<file path="config.mk">
export PLATFORM = ihp-sg13g2
export DESIGN_NAME = sseg_capture
export DESIGN_NICKNAME = d
export VERILOG_FILES = /design/src/rtl/sseg_capture.sv
export SDC_FILE = /design/constraint.sdc
export NUM_CORES = 1
export LEC_CHECK = 0
export BUFFER_PORTS_ARGS = -buffer_cell sg13g2_buf_2
export CAP_MARGIN = 40
export CORE_AREA = 22 22 160 163
export CTS_BUF_LIST = sg13g2_buf_4 sg13g2_buf_8
export DETAILED_ROUTE_END_ITERATION = 8
export DIE_AREA = 0 0 182 185
export HOLD_SLACK_MARGIN = 0.15
export SYNTH_ARGS = -nofsm -noshare
export SYNTH_HDL_FRONTEND = slang
export SYNTH_SLANG_ARGS = --single-unit
export TNS_END_PERCENT = 100
</file>
<file path="constraint.sdc">
create_clock -name clk -period 1.85 [get_ports clk]
set_input_delay 0.0925 -clock clk [delete_from_list [all_inputs] [get_ports clk]]
set_output_delay 0.0925 -clock clk [all_outputs]
set_load 0.02 [all_outputs]
</file>
<file path="src/rtl/sseg_capture.sv">
// sseg_capture: decodes a scanned four-digit seven-segment bus (an/seg/dp) back into a 16-bit word.
// Define SSEG_CAP_BLANK_EN to accept an all-off glyph as a blank digit instead of an error.
module sseg_capture #(
  parameter int SETTLE = 4
) (
  input  logic        clk,
  input  logic        rst_n,
  input  logic [3:0]  an,
  input  logic [6:0]  seg,
  input  logic        dp,
  input  logic        clear,
  output logic [15:0] digits,
  output logic [3:0]  dps,
  output logic        valid,
  output logic        frame_stb,
  output logic        err_seg,
  output logic        err_an
);
  typedef enum logic [1:0] {IDLE, SETTLING, HELD} state_t;
  state_t      state;
  logic [11:0] p;
  logic [7:0]  cnt;
  logic [3:0]  seen, seen_nxt, nib;
  logic [1:0]  idx;
  logic        chg, cap, one, blank_an, known, blank_seg, good;
  always_comb begin
    chg      = {an, seg, dp} != p;
    cap      = !chg && state == SETTLING && cnt == 8'(SETTLE - 1);
    blank_an = p[11:8] == 4'hF;
    one      = $onehot(~p[11:8]);
    idx      = !p[8] ? 2'd0 : !p[9] ? 2'd1 : !p[10] ? 2'd2 : 2'd3;
    known    = 1'b1;
    nib      = 4'h0;
    case (p[7:1])
      7'h40: nib = 4'h0;
      7'h79: nib = 4'h1;
      7'h24: nib = 4'h2;
      7'h30: nib = 4'h3;
      7'h19: nib = 4'h4;
      7'h12: nib = 4'h5;
      7'h02: nib = 4'h6;
      7'h78: nib = 4'h7;
      7'h00: nib = 4'h8;
      7'h10: nib = 4'h9;
      7'h08: nib = 4'hA;
      7'h03: nib = 4'hB;
      7'h46: nib = 4'hC;
      7'h21: nib = 4'hD;
      7'h06: nib = 4'hE;
      7'h0E: nib = 4'hF;
      default: known = 1'b0;
    endcase
`ifdef SSEG_CAP_BLANK_EN
    blank_seg = p[7:1] == 7'h7F;
`else
    blank_seg = 1'b0;
`endif
    good     = cap && one && (known || blank_seg);
    seen_nxt = good ? seen | (4'b0001 << idx) : seen;
  end
  always_ff @(posedge clk or negedge rst_n) begin
    if (!rst_n) begin
      state     <= IDLE;
      p         <= '1;
      cnt       <= '0;
      seen      <= '0;
      digits    <= '0;
      dps       <= '0;
      valid     <= 1'b0;
      frame_stb <= 1'b0;
      err_seg   <= 1'b0;
      err_an    <= 1'b0;
    end else begin
      frame_stb <= 1'b0;
      if (chg) begin
        p     <= {an, seg, dp};
        cnt   <= '0;
        state <= SETTLING;
      end else if (cap) state <= HELD;
      else if (state == SETTLING) cnt <= cnt + 8'd1;
      // blank digits count toward the frame but keep their old nibble and dp
      if (good && known) begin
        digits[{idx, 2'b00} +: 4] <= nib;
        dps[idx]                  <= ~p[0];
      end
      if (clear) begin
        seen    <= '0;
        valid   <= 1'b0;
        err_seg <= 1'b0;
        err_an  <= 1'b0;
      end else begin
        if (cap && one && !known && !blank_seg) err_seg <= 1'b1;
        if (cap && !one && !blank_an) err_an <= 1'b1;
        if (seen_nxt == 4'hF) begin
          seen      <= '0;
          valid     <= 1'b1;
          frame_stb <= 1'b1;
        end else seen <= seen_nxt;
      end
    end
  end
endmodule

</file>
==> results.md, run 1 <==
Critical path:
- STA puts the critical path data arrival time at 1.74 ns.
- On the critical path, the stage with the largest delay is an instance of sg13g2_dlygate4sd3_1.
- The signal on the critical path passes through dlygate4sd3_1, buf_2, xnor2_1, nor4_2, nand3_1, nor3_1, nand3_1, buf_1, a221oi_1.
- The worst setup path is captured at a flop.
- For the worst setup path, the data required time is 1.88 ns.
- The critical path in this run is classified as primary input to flop.
- The maximum fanout along the worst path is 6.
- The launching element type of the critical path is a primary input.
- The cell that appears most often on the critical path is sg13g2_nand3_1.
- The largest incremental delay on the critical path is 0.36 ns.

Placement:
- At the end of routability-driven placement, the weighted congestion stood at 0.524.
- The count of buffers from port buffering is 38.
- The half-perimeter wire length of the detailed placement result is 6720 microns.
- After detailed placement, the design holds a cell count of 307.
- The placed instance area is 5070 sq um.

Final layout:
- The layout-stage area growth over the synthesis result is 14.7%.
- The post-route netlist has 18.0% of its cells at a drive strength greater than 1.
- The filler cell count in the final layout is 1,311.
- The final standard cell count with taps included and fillers excluded is 338.
- The final instance area is 5550 sq um.
- The final layout contains 349 nets.
- The antenna diode count is 0.

Pwr:
- The net switching power is 350 uW.
- The leakage component of the power is 0.881 uW.
- In this run switching power makes up 15.6% of total power.
- The internal power of the cells totals 1890 uW.
- The total power per unit cell area is 403 nW/um^2.
- Across the VDD grid, the largest voltage drop is 2680 uV.
- The portion of total power attributed to combinational logic is 5.7%.
- The share of power burned in registers is 65.8%.
- In this run, the clock network consumes 28.5% of the power.

Global route:
- The Metal4 track utilization from global routing is 0%.
- The number of antenna violations at the first check in global routing is 0.
- The pin count of the biggest net entering global routing is 9.
- The first global-routing pass estimated 13,400 microns of wire.
- In the global route stage, Metal3 resource usage came out at 5.52%.
- The global routing usage summed across all routing layers is 3.52%.
- In the global route stage, Metal2 resource usage came out at 9.00%.
- The number of global-route vias before repair is 2,062.
- In this run the most used layer during global routing was Metal2.
- For this run the aggregate overflow at the end of global routing stands at 0.

Yosys:
- Synthesis instantiated 31 different standard cells from the library.
- The synthesized design spends more area on one cell type than any other, namely sg13g2_dfrbpq_1.
- The post-synthesis instance area is 4840 sq um.
- The count of state elements after synthesis is 50.
- The net count of the mapped netlist is 270.
- For this run, the number of Yosys warnings is 1.
- After technology mapping, the gate count stands at 255.
- For this run, the register share of the synthesized area comes to 50.6%.
- For this run, the leading register cell type out of synthesis is sg13g2_dfrbpq_1.
- The share of the synthesized area in the top cell type is 50.6%.
- Averaged over all synthesized cells, the footprint is 19.0 sq um.
- After synthesis, the cell types taking the most area are sg13g2_dfrbpq_1, sg13g2_mux2_1, sg13g2_xnor2_1.

Die:
- In this run the count of I/O pins placed on the die edge is 39.
- The starting utilization of the core area is 25.1%.
- The die covers 33,700 sq um.
- The tapcell count is 0.
- In this run the core area contains 37 standard-cell rows.
- The region available for standard cell placement spans 19,300 sq um.
- The die is 182 microns wide.
- The die is 185 microns tall.

Clocking:
- After clock tree synthesis, the clock-pin slew on the worst setup and hold paths is 0.03 ns.
- The number of sinks handled by clock tree synthesis is 50.
- The longest clock path from root to sink contains 2 buffers.
- In this run, CTS created clock tree buffers numbering 9.
- The buffer type at the clock tree root is sg13g2_buf_8.
- The H-tree generated during clock tree synthesis spans 3 levels.
- Clock latency on the worst-skew pair, taken at its later pin, is 0.17 ns.
- TritonCTS built the clock tree.

STA:
- Dividing the final minimum period by the clock period gives 92.6%.
- The top achievable clock speed is 583 MHz.
- The setup TNS is 0 ns.
- For the pin with the worst max-slew slack, the measured transition is 0.333 ns.
- The final critical-path required period is 1.71 ns.
- The max-slew violation count is 0.
- The max-fanout violation count was 0.
- The final-report setup violation count is 0.
- Between clock sinks in the finished design, the worst skew comes to 0.00272 ns.
- The final count of hold timing violations is 0.
- Measured against its own limit, the worst slew margin works out to 86.7%.
- Setup repair after global routing left no endpoint under its margin.

Routing:
- Dividing the detail-routed wire length by the instance count gives 24.9 microns.
- The routed design has 8420 microns of wire.
- The total iterations of the first detailed-routing run is 4.
- The detailed router's first-iteration violation count is 93.
- The total vias in the final route is 1,966.
- The post-detailed-route count of antenna-violating nets is 0.
- Dividing the detail-routed via count by the number of cells gives 5.82.
- The DRC violations left is 0.

Flow run:
- The number of maximum-capacitance violations is 0.

Status:
- The flow ran to the end, and the final reports show no timing, DRC or antenna violations.

Min path:
- The worst hold-check path type is primary input to asynchronous set/reset pin.
## layout by cell type, fill, tap and decap left out
cell type,count
sg13g2_dlygate4sd3_1,13
sg13g2_mux2_2,5
sg13g2_nor3_1,8
sg13g2_xor2_1,5
sg13g2_nand3_1,8
sg13g2_nor4_2,5
sg13g2_o21ai_1,10
sg13g2_buf_8,9
sg13g2_nor4_1,9
sg13g2_a21o_1,1
sg13g2_nand4_1,3
sg13g2_nand2b_1,8
sg13g2_nand2_1,11
sg13g2_dfrbpq_1,50
sg13g2_buf_1,31
sg13g2_nand3b_1,6
sg13g2_xnor2_1,16
sg13g2_a22oi_1,3
sg13g2_a21oi_1,10
sg13g2_nor2_1,22
sg13g2_and2_1,6
sg13g2_and4_1,1
sg13g2_buf_4,1
sg13g2_or2_1,3
sg13g2_inv_1,26
sg13g2_buf_2,38
sg13g2_a221oi_1,5
sg13g2_or3_2,1
sg13g2_mux2_1,16
sg13g2_nand2_2,2
sg13g2_nor2b_1,6
## power groups by stage
stage          sequential [uW]  combinational [uW]  clock, uW
5_1_grt                   1470                 140        694
3_3_place_gp              1490                 107          0
4_1_cts                   1470                 128        654
6_report                  1470                 126        638
2_1_floorplan             1480                85.3          0
3_5_place_dp              1490                 110          0
## flip-flops by register name, indices dropped and copies added, names as in the netlist
register / cells
seen: 4
err_an: 1
p: 12
state: 2
dps: 4
digits: 16
err_seg: 1
frame_stb: 1
valid: 1
cnt: 8
## routing by layer
metal   wire [microns]  part of all wire (%)
Metal5               0                     0
Metal4             142                   1.7
Metal3            3820                    45
Metal2            4450                    53
## cells by family after synthesis
family | after synthesis | share of synthesized area, %
AND/OR/NAND/NOR | 99 | 19.8
XOR/XNOR | 21 | 6.30
AO/OA/AOI/OAI | 29 | 6.18
multiplexers | 21 | 8.06
buffers and inverters | 35 | 9.03
flip-flops | 50 | 50.6
## layout make-up
class	count	area, sq um	share of cell area [%]
clock buffer	9	212	3.82
clock inverter	6	32.7	0.588
multi-input combinational	170	1950	35.2
timing repair buffer	83	797	14.3
inverter	20	109	1.96
sequential	50	2450	44.1
## cells in the mapped netlist (all sizes together), types with 3 or more instances
cell,number
nand3,8
nand3b,6
or2,3
nand2b,8
nor3,8
nor4,14
nor2,22
xor2,5
xnor2,16
a221oi,5
o21ai,10
buf,15
mux2,21
inv,20
dfrbpq,50
nor2b,6
a22oi,3
and2,6
a21oi,10
nand2,13
nand4,3
## critical path: cells and delay by family
family          cells  cell delay (ns)
xor+xnor            1             0.16
buf+inv             3             0.62
compound gates      1             0.16
simple gates        4             0.70
## through the flow
step                      hold WS, ns  util [%]  setup WS (ns)  power [uW]
after CTS                       0.157      28.7         0.0941        2250
after global routing            0.153      28.8       0.000910        2310
after floorplan                 0.143         -          0.469        1570
after global placement          0.218      26.3          0.275        1590
after detailed placement        0.218      26.3          0.222        1600
final                           0.159      28.8          0.136        2240
## path summary, 6_finish.rpt
path / cells past startpoint / to / slack, ns / startpoint
max reg2reg: 10 / valid / 0.20 / p[2]
min in group clk: 2 / err_seg / 0.31 / err_seg
min reg2reg: 2 / err_seg / 0.31 / err_seg
min: 1 / dps[3] / 0.16 / rst_n
max in group asynchronous: 3 / cnt[0] / 1.14 / rst_n
max: 9 / seen[0] / 0.14 / dp
## repair_timing
action,4_1_cts,5_1_grt
setup endpoints to repair,0,5
resized for setup,0,0
setup buffers,0,3
hold endpoints to repair,18,0
hold buffers,13,0
Power figures use the tool's default switching activity.
==> inputs of run 2 (changes only) <==
Settings changed: CELL_PAD_IN_SITES_DETAIL_PLACEMENT from default to 2, CELL_PAD_IN_SITES_GLOBAL_PLACEMENT from default to 2, PLACE_DENSITY_LB_ADDON from default to 0.1.
==> run 2 against run 1 <==
Hold slack gained 0.0058 ns. Sequential share of layout area fell by 0.27 points. Cell count rose by 0.89%. Flip-flop and latch count unchanged. Critical path depth increased by 1. Routed wire length rose by 23%. First-iteration DRC count shrank 53%. Critical endpoint is now valid. Highest routed layer unchanged.
==> results.md, run 2 (synthesis results as in run 1) <==
Status:
- The run finished with clean final reports.

Flow run:
- The number of maximum-capacitance violations is 0.

Routing:
- The post-route Metal2 wirelength is 5010 microns.
- The routed layout has 2,066 vias.
- The post-detailed-route count of antenna-violating nets is 0.
- The detailed-routed wire length on Metal4 is 36 microns.
- The first detailed-routing pass took 2 iterations.
- In the routed design, unresolved DRC markers number 0.
- In the detailed route, the total length drawn on Metal3 is 5310 microns.
- The detailed router's first-iteration violation count is 44.
- The detail-routed via count per cell is 6.06.
- For this block, the routed nets add up to 10,400 microns of wire.
- Dividing the detail-routed wire length by the instance count gives 30.4 microns.

STA:
- The final-report setup violation count is 0.
- The max-fanout violation count was 0.
- For the final routed database, the setup TNS stands at 0 ns.
- The setup slack of the critical path after layout is 0.189 ns.
- Setup repair after global routing left no endpoint under its margin.
- The final count of hold timing violations is 0.
- The worst clock skew is 0.00397 ns.
- The post-route fraction of the period consumed by the critical path is 89.8%.
- Measured against its own limit, the worst slew margin works out to 85.0%.
- The max-slew violation count came to 0.
- The top achievable clock speed is 602 MHz.
- The final critical-path required period is 1.66 ns.
- The transition time at the pin with the least slew margin is 0.376 ns.

Die:
- The number of top-level pins is 39.
- The die area is 33,700 sq um.
- The die span in x is 182 microns.
- The design received a total of 0 well taps at floorplan.
- The total area inside the core boundary comes to 19,300 sq um.
- The vertical die dimension is 185 microns.
- For this configuration, the core starts out at a cell density of 25.1%.
- The floorplan row count is 37.

Final layout:
- The register with the most flip-flops in the layout has 16 of them.
- The antenna diode count is 0.
- The net count of the finished layout is 352.
- In the layout the commonest cells are sg13g2_dfrbpq_1, sg13g2_buf_2, sg13g2_buf_1.
- Of the cells placed in the final design, the portion with a size suffix greater than 1 is 19.1%.
- The library cell used most frequently in the layout, excluding fill and tap cells, is sg13g2_dfrbpq_1.
- Relative to the synthesized area, the layout overhead comes to 15.4%.
- The largest registers in the layout are digits (16), p (12), cnt (8).
- digits holds more flip-flops than any other register.

Critical path:
- For the worst setup path, the data arrival time is 1.72 ns.
- The capture point of the worst reg-to-reg path is valid.
- The critical path ends at valid.
- The signal on the critical path passes through dlygate4sd3_1, buf_2, xnor2_1, nor4_2, nand3_1, nor4_1, o21ai_1, buf_1, a21oi_1, a21o_1.
- Among all stages on the critical path, the largest delay is contributed by sg13g2_dlygate4sd3_1.
- The maximum fanout along the worst path is 6.
- The worst setup slack for register-to-register paths is 0.25 ns.
- The critical path class is primary input to flop.
- In this run the worst setup path begins at an[2].
- STA classifies the critical path endpoint as a flop.
- The launching element type of the critical path is a primary input.
- The required arrival time at the worst endpoint is 1.91 ns.
- The start of the worst register-to-register path is p[10].
- In this design, the stage delay of the slowest critical-path cell is 0.36 ns.
- Measured in cells, the most critical reg-to-reg path has a length of 8.

Pwr:
- The share of total power consumed by net switching is 16.4%.
- The share of power burned in registers is 65.2%.
- The leakage component of the power is 0.874 uW.
- The analysis attributes to net switching a power of 372 uW.
- Combinational logic is responsible for 5.7% of the overall power.
- The worst-case IR drop observed on VDD is 4570 uV.
- The total power per unit cell area is 404 nW/um^2.
- The share of total power dissipated in the clock network is 29.0%.
- The internal portion of the total power is 1890 uW.

Global route:
- The number of antenna violations at the first check in global routing was 0.
- For this run the aggregate overflow at the end of global routing stands at 0.
- Global routing consumed, over all layers together, 4.41% of the routing resources.
- The global-route wire length before repair is 16,500 microns.
- The number of global-route vias before repair was 2,421.
- Entering global routing, the biggest net connects 9 pins.

Clocking:
- The clock latency on the worst-skew pair is 0.18 ns.
- The H-tree was split into 3 levels.
- The CTS tree is built.
- Clock-pin slew was measured on the worst setup and hold paths at 0.03 ns.
- The clock passes through at most 2 buffers.
- The tree is rooted in a sg13g2_buf_8.
- The number of sinks handled by clock tree synthesis is 50.
- The total clock buffers created by CTS is 9.

Placement:
- The worst slack at placement is 0.0699 ns.
- At the end of routability-driven placement, the weighted congestion stood at 0.507.
- Buffers placed on the I/O ports in this run total 38.
- The HPWL after detailed placement is 8130 microns.

Min path:
- The min-delay analysis places its worst path in the category primary input to asynchronous set/reset pin.
==> run 2: changes by cell type in the layout (fill, tap and decap cells not counted) <==
cell / before / now
sg13g2_buf_2: 38 / 41
sg13g2_buf_1: 31 / 30
sg13g2_buf_4: 1 / 2
==> run 2: worst min-delay path by stage <==
stage / end / depth (start not counted) / from / slack [ns]
2_1_floorplan: p[0] / 1 / dp / 0.14
3_3_place_gp: p[1] / 2 / seg[0] / 0.22
3_5_place_dp: p[9] / 2 / an[1] / 0.22
4_1_cts: err_an / 1 / rst_n / 0.17
5_1_grt: err_an / 1 / rst_n / 0.17
6_report: err_an / 1 / rst_n / 0.17
==> run 2: layer usage <==
| metal | up-vias | track usage [%] | part of all wire (%) |
|---|---|---|---|
| Metal5 | - | 0 | 0 |
| Metal4 | 0 | 0 | 0.35 |
| Metal3 | 7 | 7.92 | 51 |
| Metal2 | 982 | 9.94 | 48 |
| Metal1 | 1077 | - | - |
==> run 2: what timing repair did <==
action	4_1_cts	5_1_grt
setup endpoints to repair	0	13
hold endpoints to repair	18	0
setup buffers	0	5
resized for setup	0	0
hold buffers	13	0
==> run 2: final cells by class <==
| cell class | count | area, sq um |
|---|---|---|
| fillers | 1347 | 13700 |
| flip-flops and latches | 50 | 2450 |
| multi-input cells | 170 | 1950 |
| repair buffers | 86 | 831 |
| clock buffers | 9 | 212 |
| inverters | 20 | 109 |
| clock inverters | 6 | 32.7 |
==> run 2: through the flow <==
stage / cells / total power (uW) / utilization (%) / hold WS [ns] / cell area, sq um
floorplan: 255 / 1570 / - / 0.143 / 4840
global placement: 308 / 1600 / 26.4 / 0.220 / 5080
detailed placement: 308 / 1600 / 26.4 / 0.221 / 5080
CTS: 336 / 2290 / 28.7 / 0.169 / 5540
global route: 341 / 2350 / 29.0 / 0.167 / 5590
finish: 341 / 2260 / 29.0 / 0.165 / 5590
==> run 2: power groups by stage <==
stage | Clock (uW) | Sequential (uW) | Combinational (uW)
2_1_floorplan | 0 | 1480 | 85.3
3_3_place_gp | 0 | 1490 | 116
3_5_place_dp | 0 | 1490 | 115
4_1_cts | 688 | 1470 | 132
5_1_grt | 728 | 1470 | 145
6_report | 657 | 1470 | 129
==> run 2: worst max-delay path, delay by kind of cell <==
kind | cells | cell delay, ns
AO/OA/AOI/OAI | 3 | 0.34
XOR/XNOR | 1 | 0.12
buffers and inverters | 3 | 0.60
AND/OR/NAND/NOR | 3 | 0.55
==> inputs of run 3 (changes only) <==
Settings changed: MAX_ROUTING_LAYER from default to Metal4.
==> run 3 against run 2 <==
Flip-flop and latch count did not move. Design area is the same. Routed wire length fell by 0.14%. Largest power group unchanged. Sequential power is essentially flat. First-iteration DRC count is 14% higher. Sequential share of layout area unchanged. Cell count did not move. Non-clock buffer count unchanged. Critical path depth unchanged.
==> results.md, run 3 (synthesis results as in run 1) <==
Clocking:
- The post-CTS resize count is 0.
- The clock tree buffer depth is 2.
- The maximum level of the CTS H-tree is 3.
- The clock latency on the worst-skew pair is 0.17 ns.
- The buffer type at the clock tree root is sg13g2_buf_8.
- The CTS tree is built.
- The clock-pin slew on the worst setup and hold paths is 0.03 ns.
- The total clock buffers created by CTS is 9.
- The number of sinks handled by clock tree synthesis is 50.

Pwr:
- VDD sags by at most 4570 uV.
- For this design the static power due to leakage is 0.874 uW.
- The total power per unit cell area is 404 nW/um^2.

STA:
- The top achievable clock speed is 607 MHz.
- For the final routed database, the setup TNS stands at 0 ns.
- The max-fanout violation count is 0.
- For the pin with the worst max-slew slack, the measured transition is 0.377 ns.
- The final critical-path required period is 1.65 ns.
- The max-slew violation count is 0.
- Setup repair after global routing left no endpoint under its margin.
- The final count of hold timing violations is 0.
- Dividing the final minimum period by the clock period gives 89.0%.
- Headroom to the max-slew limit came out at 85.0%.
- Setup violations remaining at the end of the flow were counted as 0.
- Final hold analysis gives a worst-case slack of 0.164 ns.
- The worst clock skew is 0.00385 ns.

Routing:
- The wire length on Metal3 is 5260 microns.
- The post-detailed-route count of antenna-violating nets is 0.
- The post-route Metal2 wirelength is 5070 microns.
- The total iterations of the first detailed-routing run is 3.
- The first routing iteration left 50 violations.
- The DRC violations left is 0.
- The detail-routed via count per cell is 6.01.
- The routed design has 10,300 microns of wire.
- The detailed-routed wire length on Metal4 is 12 microns.
- The final routed wire length divided by cell count is 30.3 microns.
- The routed layout has 2,049 vias.

Final layout:
- In the final design database the tool counted 352 nets.
- The register with the most flip-flops in the final layout is digits.
- The most common cell after layout, fill and taps aside is sg13g2_dfrbpq_1.
- The share of final-layout standard cells stronger than drive strength 1 is 19.1%.
- The largest registers in the layout are digits (16), p (12), cnt (8).
- Leaving out fill and tap cells, the most frequent cells in the layout are sg13g2_dfrbpq_1, sg13g2_buf_2, sg13g2_buf_1.
- After filler insertion, the fill cell instance count of the layout stands at 1,347.
- The register with the most flip-flops in the layout has 16 of them.
- The antenna diode count is 0.
- The layout-stage area growth over the synthesis result is 15.4%.

Critical path:
- The number of cells on the worst reg-to-reg path is 8.
- The worst setup path is launched from a primary input.
- The worst register-to-register path begins at p[10].
- The required arrival time at the worst endpoint is 1.91 ns.
- Tracing the worst setup path back leads to its startpoint at an[2].
- The most critical setup path has its endpoint at valid.
- The maximum fanout along the worst path is 6.
- STA classifies the critical path endpoint as a flop.
- In this run the critical register-to-register path is captured at valid.
- The worst setup slack for register-to-register paths is 0.26 ns.
- Data arrives at the worst endpoint at 1.70 ns.
- By startpoint and endpoint, the worst setup path is classified as primary input to flop.

Flow run:
- The number of maximum-capacitance violations is 0.

Global route:
- The Metal2 demand-to-capacity share in global routing is 10.1%.
- The Metal3 global-route usage is 7.86%.
- The busiest layer in global routing is Metal2.
- The number of global-route vias before repair is 2,428.
- The global-route wire length before repair is 16,500 microns.
- Entering global routing, the biggest net connects 9 pins.
- The number of antenna violations at the first check in global routing came to 0.
- Global routing used 0% of the available Metal4 tracks.
- After global routing the overflow that remains totals 0.
- Across every metal layer, demand over resource in global routing totals 6.16%.

Status:
- The run finished with clean final reports.

Die:
- The die area is 33,700 sq um.
- The vertical die dimension is 185 microns.
- The core region is 19,300 sq um.
- From left edge to right edge, the die measures 182 microns.
- The floorplan row count is 37.
- Tap insertion was completed with 0 tapcells.
- Once the floorplan was initialized, standard cells occupied 25.1% of the core.
- In this run the count of I/O pins placed on the die edge is 39.

Placement:
- The count of buffers from port buffering is 38.
- Detailed placement finished with a half-perimeter wire length of 8130 microns.
- The final weighted congestion of routability-driven global placement is 0.626.

Min path:
- The worst hold-check path type is primary input to asynchronous set/reset pin.
## run 3: cell counts in the layout (fill, tap and decap cells not counted)
Identical to the previous run, type by type.
## run 3: final cells by class
cell class	instances	area (sq um)	area share, %
clock buffers	9	212	3.80
clock inverters	6	32.7	0.584
inverters	20	109	1.95
multi-input cells	170	1950	35.0
flip-flops and latches	50	2450	43.8
repair buffers	86	831	14.9
## run 3: metal layers
layer | vias to the layer above | part of all wire (%)
Metal1 | 1076 | -
Metal2 | 969 | 49
Metal3 | 4 | 51
Metal4 | 0 | 0.12
Metal5 | - | 0
## run 3: worst max-delay path, cell delays in order
cell	delay, ns
sg13g2_dlygate4sd3_1	0.36
sg13g2_buf_2	0.08
sg13g2_xnor2_1	0.12
sg13g2_nor4_2	0.16
sg13g2_nand3_1	0.20
sg13g2_nor4_1	0.18
sg13g2_o21ai_1	0.08
sg13g2_buf_1	0.16
sg13g2_a21oi_1	0.13
sg13g2_a21o_1	0.12
## run 3: repair_timing
action,4_1_cts,5_1_grt
setup buffers,0,5
hold endpoints to repair,18,0
setup endpoints to repair,0,13
hold buffers,13,0
## run 3: power breakdown
group          internal, uW  switching [uW]
clock network           368             287
registers              1460            12.2
logic                  57.7            71.7
total                  1890             371
## run 3: worst min-delay path by stage
| stage | slack (ns) | cells past startpoint | endpoint |
|---|---|---|---|
| global placement | 0.22 | 2 | p[1] |
| CTS | 0.17 | 1 | err_an |
| global route | 0.17 | 1 | err_an |
| finish | 0.16 | 1 | err_an |
| floorplan | 0.14 | 1 | p[0] |
| detailed placement | 0.22 | 2 | p[9] |
## run 3: metrics by stage
stage | cells | setup slack (ns) | power [uW] | area [sq um] | util (%)
4_1_cts | 336 | 0.0130 | 2290 | 5540 | 28.7
6_report | 341 | 0.204 | 2260 | 5590 | 29.0
3_3_place_gp | 308 | 0.0911 | 1600 | 5080 | 26.4
5_1_grt | 341 | 0.0276 | 2350 | 5590 | 29.0
2_1_floorplan | 255 | 0.469 | 1570 | 4840 | -
3_5_place_dp | 308 | 0.0699 | 1600 | 5080 | 26.4
